--- src/rtl/jk_pkg.sv ---
// Shared JK op encoding for the scheduler and the bank cells.
package jk_pkg;

  typedef logic [1:0] jk_op_t;

  localparam jk_op_t JK_HOLD = 2'b00;
  localparam jk_op_t JK_RST  = 2'b01;
  localparam jk_op_t JK_SET  = 2'b10;
  localparam jk_op_t JK_TGL  = 2'b11;

endpackage : jk_pkg

--- src/rtl/jk_bank_sched_if.sv ---
// Requester/bank bus of the JK bank scheduler.
interface jk_bank_sched_if #(
  parameter int unsigned NREQ  = 4,
  parameter int unsigned WIDTH = 8,
  parameter int unsigned IDXW  = $clog2(WIDTH),
  parameter int unsigned IDW   = $clog2(NREQ)
);

  logic [NREQ-1:0]      req_valid;
  logic [2*NREQ-1:0]    req_op;
  logic [IDXW*NREQ-1:0] req_idx;
  logic [NREQ-1:0]      req_ready;
  logic [WIDTH-1:0]     q;
  logic                 done_valid;
  logic [IDW-1:0]       done_id;

  modport master (
    output req_valid, req_op, req_idx,
    input  req_ready, q, done_valid, done_id
  );

  modport slave (
    input  req_valid, req_op, req_idx,
    output req_ready, q, done_valid, done_id
  );

endinterface : jk_bank_sched_if

--- src/rtl/jk_bank_sched_rr_arbiter.sv ---
// Round-robin arbiter: pointer register plus combinational one-hot priority search.
module rr_arbiter #(
  parameter int unsigned NREQ = 4
) (
  input  logic            clk,
  input  logic            rst,
  input  logic [NREQ-1:0] req,
  output logic [NREQ-1:0] gnt,
  input  logic            advance
);

  localparam int unsigned PW = $clog2(NREQ);

  logic [PW-1:0] ptr_q, ptr_d;
  logic [PW-1:0] pos_c;
  logic [PW-1:0] gid_c;
  logic          found_c;

  // First valid requester starting at the pointer, wrapping; nothing while in reset.
  always_comb begin
    gnt     = '0;
    found_c = 1'b0;
    pos_c   = '0;
    if (rst) begin
      for (int unsigned off = 0; off < NREQ; off++) begin
        pos_c = PW'((32'(ptr_q) + off) % NREQ);
        if (!found_c && req[pos_c]) begin
          gnt[pos_c] = 1'b1;
          found_c    = 1'b1;
        end
      end
    end
  end

  always_comb begin
    gid_c = '0;
    for (int unsigned i = 0; i < NREQ; i++) begin
      if (gnt[i]) gid_c = PW'(i);
    end
    ptr_d = ptr_q;
    if (advance) ptr_d = (32'(gid_c) == NREQ - 1) ? '0 : gid_c + 1'b1;
  end

  always_ff @(posedge clk) begin
    if (!rst) ptr_q <= '0;
    else      ptr_q <= ptr_d;
  end

endmodule : rr_arbiter

--- src/rtl/jk_ff.sv ---
// Single JK flip-flop cell with synchronous active-high reset.
module jk_ff
  import jk_pkg::*;
(
  input  logic clk,
  input  logic rst,
  input  logic j,
  input  logic k,
  output logic q
);

  logic q_q, q_d;

  always_comb begin
    q_d = q_q;
    unique case (jk_op_t'({j, k}))
      JK_HOLD: q_d = q_q;
      JK_RST:  q_d = 1'b0;
      JK_SET:  q_d = 1'b1;
      JK_TGL:  q_d = ~q_q;
      default: q_d = q_q;
    endcase
  end

  always_ff @(posedge clk) begin
    if (rst) q_q <= 1'b0;
    else     q_q <= q_d;
  end

  assign q = q_q;

endmodule : jk_ff

--- src/rtl/jk_bank_sched.sv ---
// Round-robin command scheduler driving a shared bank of JK cells.
module jk_bank_sched
  import jk_pkg::*;
#(
  parameter int unsigned NREQ  = 4,
  parameter int unsigned WIDTH = 8,
  parameter int unsigned IDXW  = $clog2(WIDTH)
) (
  input  logic             clk,
  input  logic             rst,
  jk_bank_sched_if.slave   bus
);

  localparam int unsigned IDW = $clog2(NREQ);

  logic [NREQ-1:0]  gnt_c;
  logic             xfer_c;
  logic [IDW-1:0]   gid_c;
  int unsigned      sel_c;
  logic [WIDTH-1:0] q_c;

  logic             cmd_v_q,   cmd_v_d;
  jk_op_t           cmd_op_q,  cmd_op_d;
  logic [IDXW-1:0]  cmd_idx_q, cmd_idx_d;
  logic [IDW-1:0]   cmd_id_q,  cmd_id_d;
  logic             done_valid_q;
  logic [IDW-1:0]   done_id_q;

  rr_arbiter #(.NREQ(NREQ)) u_arb (
    .clk     (clk),
    .rst     (rst),
    .req     (bus.req_valid),
    .gnt     (gnt_c),
    .advance (xfer_c)
  );

  assign bus.req_ready = gnt_c;
  assign xfer_c        = |(bus.req_valid & gnt_c);

  // Capture the winner's command; an idle cycle loads an empty command.
  always_comb begin
    gid_c = '0;
    for (int unsigned i = 0; i < NREQ; i++) begin
      if (gnt_c[i]) gid_c = IDW'(i);
    end
    sel_c     = 32'(gid_c);
    cmd_v_d   = xfer_c;
    cmd_op_d  = cmd_op_q;
    cmd_idx_d = cmd_idx_q;
    cmd_id_d  = cmd_id_q;
    if (xfer_c) begin
      cmd_op_d  = jk_op_t'(bus.req_op[2*sel_c +: 2]);
      cmd_idx_d = bus.req_idx[IDXW*sel_c +: IDXW];
      cmd_id_d  = gid_c;
    end
  end

  always_ff @(posedge clk) begin
    if (!rst) begin
      cmd_v_q      <= 1'b0;
      cmd_op_q     <= JK_HOLD;
      cmd_idx_q    <= '0;
      cmd_id_q     <= '0;
      done_valid_q <= 1'b0;
      done_id_q    <= '0;
    end else begin
      cmd_v_q      <= cmd_v_d;
      cmd_op_q     <= cmd_op_d;
      cmd_idx_q    <= cmd_idx_d;
      cmd_id_q     <= cmd_id_d;
      done_valid_q <= cmd_v_q;
      done_id_q    <= cmd_id_q;
    end
  end

  // Only the addressed cell sees the op; an out-of-range index matches no cell.
  for (genvar c = 0; c < WIDTH; c++) begin : g_cell
    logic hit_c;
    assign hit_c = cmd_v_q && (cmd_idx_q == IDXW'(c));
    jk_ff u_ff (
      .clk (clk),
      .rst (!rst),
      .j   (hit_c & cmd_op_q[1]),
      .k   (hit_c & cmd_op_q[0]),
      .q   (q_c[c])
    );
  end

  assign bus.q          = q_c;
  assign bus.done_valid = done_valid_q;
  assign bus.done_id    = done_id_q;

endmodule : jk_bank_sched
--- src/flat_wrapper.sv ---
// flat-port wrapper written by rule: the top's interface ports become plain ports
module jk_bank_sched_flat import jk_pkg::*;
#(
  parameter int unsigned NREQ  = 4,
  parameter int unsigned WIDTH = 8,
  parameter int unsigned IDXW  = $clog2(WIDTH)
)
  (clk, rst, bus_req_valid, bus_req_op, bus_req_idx, bus_req_ready, bus_q, bus_done_valid, bus_done_id);
  jk_bank_sched_if #(.NREQ(NREQ), .WIDTH(WIDTH), .IDXW(IDXW)) bus_i ();
  input  logic clk;
  input  logic rst;
  input wire logic [$bits(bus_i.req_valid)-1:0] bus_req_valid;
  input wire logic [$bits(bus_i.req_op)-1:0] bus_req_op;
  input wire logic [$bits(bus_i.req_idx)-1:0] bus_req_idx;
  output wire logic [$bits(bus_i.req_ready)-1:0] bus_req_ready;
  output wire logic [$bits(bus_i.q)-1:0] bus_q;
  output wire logic [$bits(bus_i.done_valid)-1:0] bus_done_valid;
  output wire logic [$bits(bus_i.done_id)-1:0] bus_done_id;
  assign bus_i.req_valid = bus_req_valid;
  assign bus_i.req_op = bus_req_op;
  assign bus_i.req_idx = bus_req_idx;
  assign bus_req_ready = bus_i.req_ready;
  assign bus_q = bus_i.q;
  assign bus_done_valid = bus_i.done_valid;
  assign bus_done_id = bus_i.done_id;
  jk_bank_sched #(.NREQ(NREQ), .WIDTH(WIDTH), .IDXW(IDXW)) u_core (.clk(clk), .rst(rst), .bus(bus_i));
endmodule
--- config.mk ---
export PLATFORM = ihp-sg13g2
export DESIGN_NAME = jk_bank_sched_flat
export DESIGN_NICKNAME = d
export VERILOG_FILES = /design/src/rtl/jk_pkg.sv /design/src/rtl/jk_bank_sched_if.sv /design/src/rtl/jk_bank_sched_rr_arbiter.sv /design/src/rtl/jk_ff.sv /design/src/rtl/jk_bank_sched.sv /design/src/flat_wrapper.sv
export SDC_FILE = /design/constraint.sdc
export NUM_CORES = 1
export LEC_CHECK = 0
export BUFFER_PORTS_ARGS = -buffer_cell sg13g2_buf_1
export CORE_MARGIN = 20
export CORE_UTILIZATION = 50
export CTS_BUF_LIST = sg13g2_buf_16
export CTS_CLUSTER_SIZE = 6
export DETAILED_ROUTE_END_ITERATION = 16
export HOLD_SLACK_MARGIN = 0.06
export MAX_ROUTING_LAYER = Metal4
export PLACE_DENSITY = 0.88
export SLEW_MARGIN = 10
export SYNTH_ARGS = -nofsm -noshare
export SYNTH_HDL_FRONTEND = slang
export SYNTH_SLANG_ARGS = --single-unit
--- constraint.sdc ---
create_clock -name clk -period 1.6 [get_ports clk]
set_input_delay 0.24 -clock clk [delete_from_list [all_inputs] [get_ports clk]]
set_output_delay 0.24 -clock clk [all_outputs]
set_load 0.005 [all_outputs]
[Word-level counts from Yosys, hierarchy flattened]
Index checks and enable logic that the tools add are counted.
Operators by class
  add/sub/neg operators: 4
  multiply operators: 1
  divide/modulo/power cells: 0
  magnitude comparators: 8
  equality and inequality tests: 32
  shift-type cells: 2
  mux-type cells: 42
  bitwise operators: 28
  reductions and logical operators: 28
Operator list (number)
  == test 2 bit (second input constant): 17
  2-to-1 mux 4 bit: 8
  case mux 1 bit (3 select lines): 8
  bitwise AND 1 bit: 16
  == test 2 x 1 -> 1 bit (second input constant): 8
  zero test 2 bit: 8
  logical AND 1 bit: 15
  2-to-1 mux 1 bit: 15
  == test 3 bit (second input constant): 4
  < comparator 2 x 3 -> 1 bit (second input constant): 4
  bitwise OR 4 bit: 3
  variable part select 12 x 5 -> 3 bit: 1
  binary-select mux 1 bit (select 2 bit): 4
  demux 1 bit (select 2 bit): 4
  >= comparator 2 x 1 -> 1 bit (second input constant): 4
  NOT 1 bit: 8
  variable part select 8 x 4 -> 2 bit: 1
  == test 3 x 2 -> 1 bit (second input constant): 2
  2-to-1 mux 2 bit: 3
  adder 2 x 1 -> 2 bit (second input constant): 2
  adder 2 bit (second input constant): 2
  bitwise AND 4 bit: 1
  multiplier 2 x 2 -> 4 bit (first input constant): 1
  OR reduction 4 bit: 1
  3 further kinds: 5
Storage, ports and cells
  flip-flop bits (word level): 21
  bits in latches: 0
  bits in writable memories: 0
  bits in read-only memories: 0
  input port bits: 26
  output and inout bits: 15
  word-level logic and storage cells: 160
  memories kept: 0

[Longest topological paths before layout]
  word-level depth: 21
  mapped depth: 6
  mapped depth without buffers: 5

[Modules after synthesis]
Synthesis repeated with hierarchy kept, for this count alone.
Unflattened totals
  cells, all modules: 176
  area, all modules: 2521.7 sq um
By module, submodules not included
  jk_bank_sched: instances 1, cells each 100, area an instance 1409.5 sq um, sequential area each 538.9 sq um
  jk_ff: instances 8, cells each 5, area an instance 88.9 sq um, sequential area each 49.0 sq um
  rr_arbiter: instances 1, cells each 36, area an instance 400.9 sq um, sequential area each 98.0 sq um

[Worst setup path before layout]
Ideal clock, no wire load.
  kind: flip-flop to flip-flop
  start: reg u_core.u_arb.ptr_q[1]
  end: reg u_core.cmd_idx_q[1]
  library setup time: 119 ps
  arrival time: 999 ps
  required time: 1481 ps
  setup slack: 482 ps
  cell stages (with the launch flop): 7
  buffers on the path: 1
  period minus slack after synthesis: 1118 ps
  cells stage by stage: dfrbpq_1 > buf_8 > a21o_1 > a221oi_1 > mux2_1 > or3_1 > a21o_1
Between the ends
  word-level cells in the longest chain between the ends: 21
  elaborated cells on any way between the ends: 61
  classes of those cells: 3 x add/sub; 1 x mul; 8 x order compare; 1 x shift; 33 x mux; 4 x bitwise; 11 x reduce/logical
RTL lines
  start, declared: RTL line jk_bank_sched_rr_arbiter.sv:14  | logic [PW-1:0] ptr_q, ptr_d;
  start signal, assigned: RTL line jk_bank_sched_rr_arbiter.sv:46  | else ptr_q <= ptr_d;
  parallel branches: the longest is 14 deep, another holds < comparator 2 x 3 -> 1 bit
  2-to-1 mux 4 bit *: RTL line jk_bank_sched_rr_arbiter.sv:27  | if (!found_c && req[pos_c]) begin
  2-to-1 mux 4 bit *: RTL line jk_bank_sched_rr_arbiter.sv:24  | if (rst) begin
  2-to-1 mux 1 bit: RTL line jk_bank_sched.sv:44  | if (gnt_c[i]) gid_c = IDW'(i);
  2-to-1 mux 2 bit (2 in a row): RTL line jk_bank_sched.sv:44
  multiplier 2 x 2 -> 4 bit: RTL line jk_bank_sched.sv:53  | cmd_idx_d = bus.req_idx[IDXW*sel_c +: IDXW];
  variable part select 12 x 5 -> 3 bit: RTL line jk_bank_sched.sv:53
  end signal, assigned: RTL line jk_bank_sched.sv:69  | cmd_idx_q <= cmd_idx_d;
  end, declared: RTL line jk_bank_sched.sv:24  | logic [IDXW-1:0] cmd_idx_q, cmd_idx_d;
Mark *: on every way between the ends. The select of a mux whose other input is x is not followed.
A chain may end at the register's enable or synchronous reset.

[Worst setup path in the final report]
  start: in bus_req_valid[0]
  end: out bus_req_ready[3]
Between the ends
  word-level cells in the longest chain between the ends: 16
  elaborated cells on any way between the ends: 31
  classes of those cells: 22 x mux; 3 x bitwise; 6 x reduce/logical
RTL lines
  start, declared: RTL line flat_wrapper.sv:12  | input wire logic [$bits(bus_i.req_valid)-1:0] bus_req_valid;
  binary-select mux 1 bit (select 2 bit): RTL line jk_bank_sched_rr_arbiter.sv:27
  2-to-1 mux 1 bit (not written as such): RTL line jk_bank_sched_rr_arbiter.sv:27
  2-to-1 mux 1 bit: RTL line jk_bank_sched_rr_arbiter.sv:27
  2-to-1 mux 1 bit: RTL line jk_bank_sched_rr_arbiter.sv:24
  zero test 1 bit: RTL line jk_bank_sched_rr_arbiter.sv:27
  logical AND 1 bit: RTL line jk_bank_sched_rr_arbiter.sv:27
  2-to-1 mux 1 bit: RTL line jk_bank_sched_rr_arbiter.sv:27
  2-to-1 mux 1 bit: RTL line jk_bank_sched_rr_arbiter.sv:24
  zero test 1 bit: RTL line jk_bank_sched_rr_arbiter.sv:27
  logical AND 1 bit: RTL line jk_bank_sched_rr_arbiter.sv:27
  2-to-1 mux 1 bit: RTL line jk_bank_sched_rr_arbiter.sv:27
  2-to-1 mux 1 bit: RTL line jk_bank_sched_rr_arbiter.sv:24
  zero test 1 bit: RTL line jk_bank_sched_rr_arbiter.sv:27
  logical AND 1 bit: RTL line jk_bank_sched_rr_arbiter.sv:27
  2-to-1 mux 4 bit *: RTL line jk_bank_sched_rr_arbiter.sv:27
  2-to-1 mux 4 bit *: RTL line jk_bank_sched_rr_arbiter.sv:24
  end, declared: RTL line flat_wrapper.sv:15  | output wire logic [$bits(bus_i.req_ready)-1:0] bus_req_ready;
Every way passes the cells marked *; elsewhere a longest branch is shown, timed or not. The select of a mux whose other input is x is not followed.

==> run summary <==
For the post-route core utilization, the log shows 66.8%. The tools report the nature of the critical path endpoint as an output port. The horizontal extent of the die is 108 um, and the count of endpoints failing setup in the final report is 0. The number of global-route vias before repair was 1254. The largest clock skew in the final design is 0.884 ps, and the number of buffer and inverter instances along the worst setup path is 2. The die height works out to 108 um. Clock tree synthesis selected as its root buffer the cell buf_16. The share of cells above drive strength 1 is 2.67%, and the final clock period utilization by the worst path is 83.7%. TritonCTS built the clock tree. Post-CTS timing repair inserted 0 buffers for setup.

The logs give 2 for the H-tree depth and 1030 sq um for the register area. Class of the tightest hold or removal check: reg2reg. The accumulated negative setup slack was 0 ps; the total core area was 4380 sq um.

The signal on the critical path passes through buf_1 -> nor2b_1 -> o21ai_1 -> and3_1 -> and2_1 -> buf_1. For the netlist area before placement, the log shows 2340 sq um. The cell family contributing the most delay on the critical path is simple AND/OR/NAND/NOR gates. In this run the power density over the cells is 529 nW/um^2.

The slowest stage of the critical path belongs to the cell and3_1. STA classifies the critical path startpoint as an input pin. The count of buffers added on input and output ports is 40. Most used flip-flop cell after synthesis: dfrbpq_1.

The arrival time at the worst endpoint was 1100 ps; the TritonCTS sink count was 21. The total of warnings raised by yosys was 1; the global route total overflow was 0. Setup repair after global routing left no endpoint under its margin. The design received a total of 0 well taps at floorplan. The run finished with clean final reports. For this run, the top clock speed supported by timing is 0.746 GHz.

The clock transition at the register clock pins on the worst setup and hold paths after CTS is 20 ps. Insertion delay to the later sink of the worst-skew pair: 130 ps. Overall fraction of global-route tracks in use: 7.67%. At the end of routability-driven placement, the weighted congestion stood at 0.717. The number of iterations in the first detailed-routing pass was 4; the static leakage was 106 nW. Counting the buffers created by CTS gives 5. Number of max-fanout violations in the final report: 0. The net count of the finished layout was 250; the placement row count was 17.

The deepest clock path buffer count was 2. The largest net degree at the start of global routing was 9. The tools report the fraction of the yosys area taken by sequential cells as 44.0%. The number of failing hold endpoints at the final stage was 0; the post-cts sizing count was 0.

The logs give 0 for the max-slew violation count and 3.58 mm for the half-perimeter wire length of the detailed placement result. The tools report the hold-fix buffer count after cts as 0. In this run, distinct cell masters in the synthesized netlist total 26. For the count of routing violations after the opening detailed-route iteration, the log shows 59.

The area enclosed by the die boundary was 11700 sq um; the post-detailed-route DRC marker count was 0. The logs give 4.37 mm for the total wirelength of the detailed-routed design and 0 for the initial antenna violation count. At the pin with the least slew margin, the transition time is 331 ps. For the worst setup path, the data required time is 1360 ps.

0 antenna diodes ended up in the layout. The mean post-synth cell area came out at 14.1 sq um. Counting stages on the worst path, the most repeated cell is buf_1.

Startpoint-to-endpoint class of the critical path: in2out. Dividing the detail-routed via count by the number of cells gives 5.55. The routed layout has 1248 vias.

Counting every instance in the synthesized netlist gives 166. The maximum fanout encountered on the critical timing path is 8. Relative to the synthesized area, the layout overhead comes to 25.1%. The worst pin sits at a relative slew slack of 86.8%. Time the worst path needs with I/O delays and setup: 1340 ps. In the final layout, the multi-input gates occupy 1110 sq um. The first global-routing pass estimated 7.35 mm of wire. The max-capacitance violation count was 0; the count of boundary I/O pins was 41.

The number of synthesized register bits was 21. In this design, the stage delay of the slowest critical-path cell is 240 ps. The number of filler instances in the final layout was 223; the mean routed wirelength per cell was 19.4 um.

The maximum vdd ir drop is 3420 uV, and the starting utilization of the core area is 53.4%. Residual antenna-violating net count after detailed routing: 0.
## layer usage
metal / up-vias / global-route usage, % / wire length [um] / share of wire (%)
Metal3: 42 / 9.03 / 2060 / 47
Metal4: 0 / 0 / 125 / 2.9
Metal2: 530 / 13.5 / 2180 / 50
Metal5: - / - / 0 / 0
Metal1: 676 / - / - / -
## worst paths after layout
| path | from | endpoint | slack (ps) | depth (start not counted) |
|---|---|---|---|---|
| worst min-delay path | u_core.cmd_id_q[0] | u_core.bus.done_id[0] | 270 | 1 |
| worst max register to register | u_core.u_arb.ptr_q[1] | u_core.cmd_idx_q[1] | 420 | 5 |
| worst min register to register | u_core.cmd_id_q[0] | u_core.bus.done_id[0] | 270 | 1 |
| worst max-delay path | bus_req_valid[0] | bus_req_ready[3] | 260 | 6 |
## kinds of logic (layout without fill, tap and decap cells)
kind of cell / count (synthesis) / after routing / share of synthesized area [%]
simple gates: 75 / 75 / 27.8
buf+inv: 26 / 65 / 8.22
other cells: 1 / 21 / 0.310
compound gates: 42 / 42 / 18.9
mux: 1 / 1 / 0.776
flops: 21 / 21 / 44.0
## metrics by stage
stage | power, mW | hold WS, ps | worst slack (ps) | instance area, sq um | std cells
final | 1.55 | 272 | 260 | 2920 | 225
after global routing | 1.61 | 293 | 180 | 2920 | 225
after CTS | 1.56 | 276 | 258 | 2920 | 225
after detailed placement | 0.926 | 270 | 260 | 2680 | 217
after global placement | 0.923 | 265 | 295 | 2680 | 217
after floorplan | 0.883 | 254 | 482 | 2480 | 186
## power breakdown
part	total, mW	internal [mW]	switching (mW)
combinational	0.146	0.0604	0.0853
clock	0.625	0.460	0.165
sequential	0.777	0.757	0.0201
total	1.55	1.28	0.270
## Yosys cell counts (3+ instances only)
cell | instances | area (sq um)
dfrbpq_1 | 21 | 1030
nor2_1 | 17 | 123
a21oi_1 | 14 | 127
nand2_1 | 14 | 102
o21ai_1 | 14 | 127
inv_1 | 13 | 70.8
nand2b_1 | 12 | 109
a221oi_1 | 9 | 131
buf_1 | 9 | 65.3
and2_1 | 7 | 63.5
nand3_1 | 5 | 45.4
nor2b_1 | 4 | 36.3
or2_1 | 4 | 36.3
a22oi_1 | 3 | 32.5
nor3_1 | 3 | 27.2
or3_1 | 3 | 38.1
## state kept, by name, summed over array words and instances (netlist names)
name and cells:
u_core.g_cell.u_ff.q 8, u_core.cmd_op_q 2, u_core.cmd_idx_q 3, u_core.bus.done_valid 1, u_core.cmd_v_q 1, u_core.u_arb.ptr_q 2, u_core.cmd_id_q 2, u_core.bus.done_id 2
## final cells by class
class,instances,area share [%]
sequential,21,35.2
clock buffer,5,7.75
timing repair buffer,44,10.9
multi-input combinational,118,38.0
tie,21,5.21
clock inverter,3,0.558
inverter,13,2.42
## cell usage in the layout (no fill, tap or decap)
cell type and instances:
inv_1 16, or2_1 4, tiehi 21, a22oi_1 3
dfrbpq_1 21, or3_1 3, nor2_2 1, mux2_1 1
a21o_1 2, and2_1 7, buf_16 5, a221oi_1 9
nand2b_1 12, nand4_1 1, buf_1 44, nor2_1 17
nor4_1 2, a21oi_1 14, o21ai_1 14, nand2_1 14
nor2b_1 4, nor3_1 3, nand3_1 5, and3_1 2
Power figures use the tool's default switching activity.
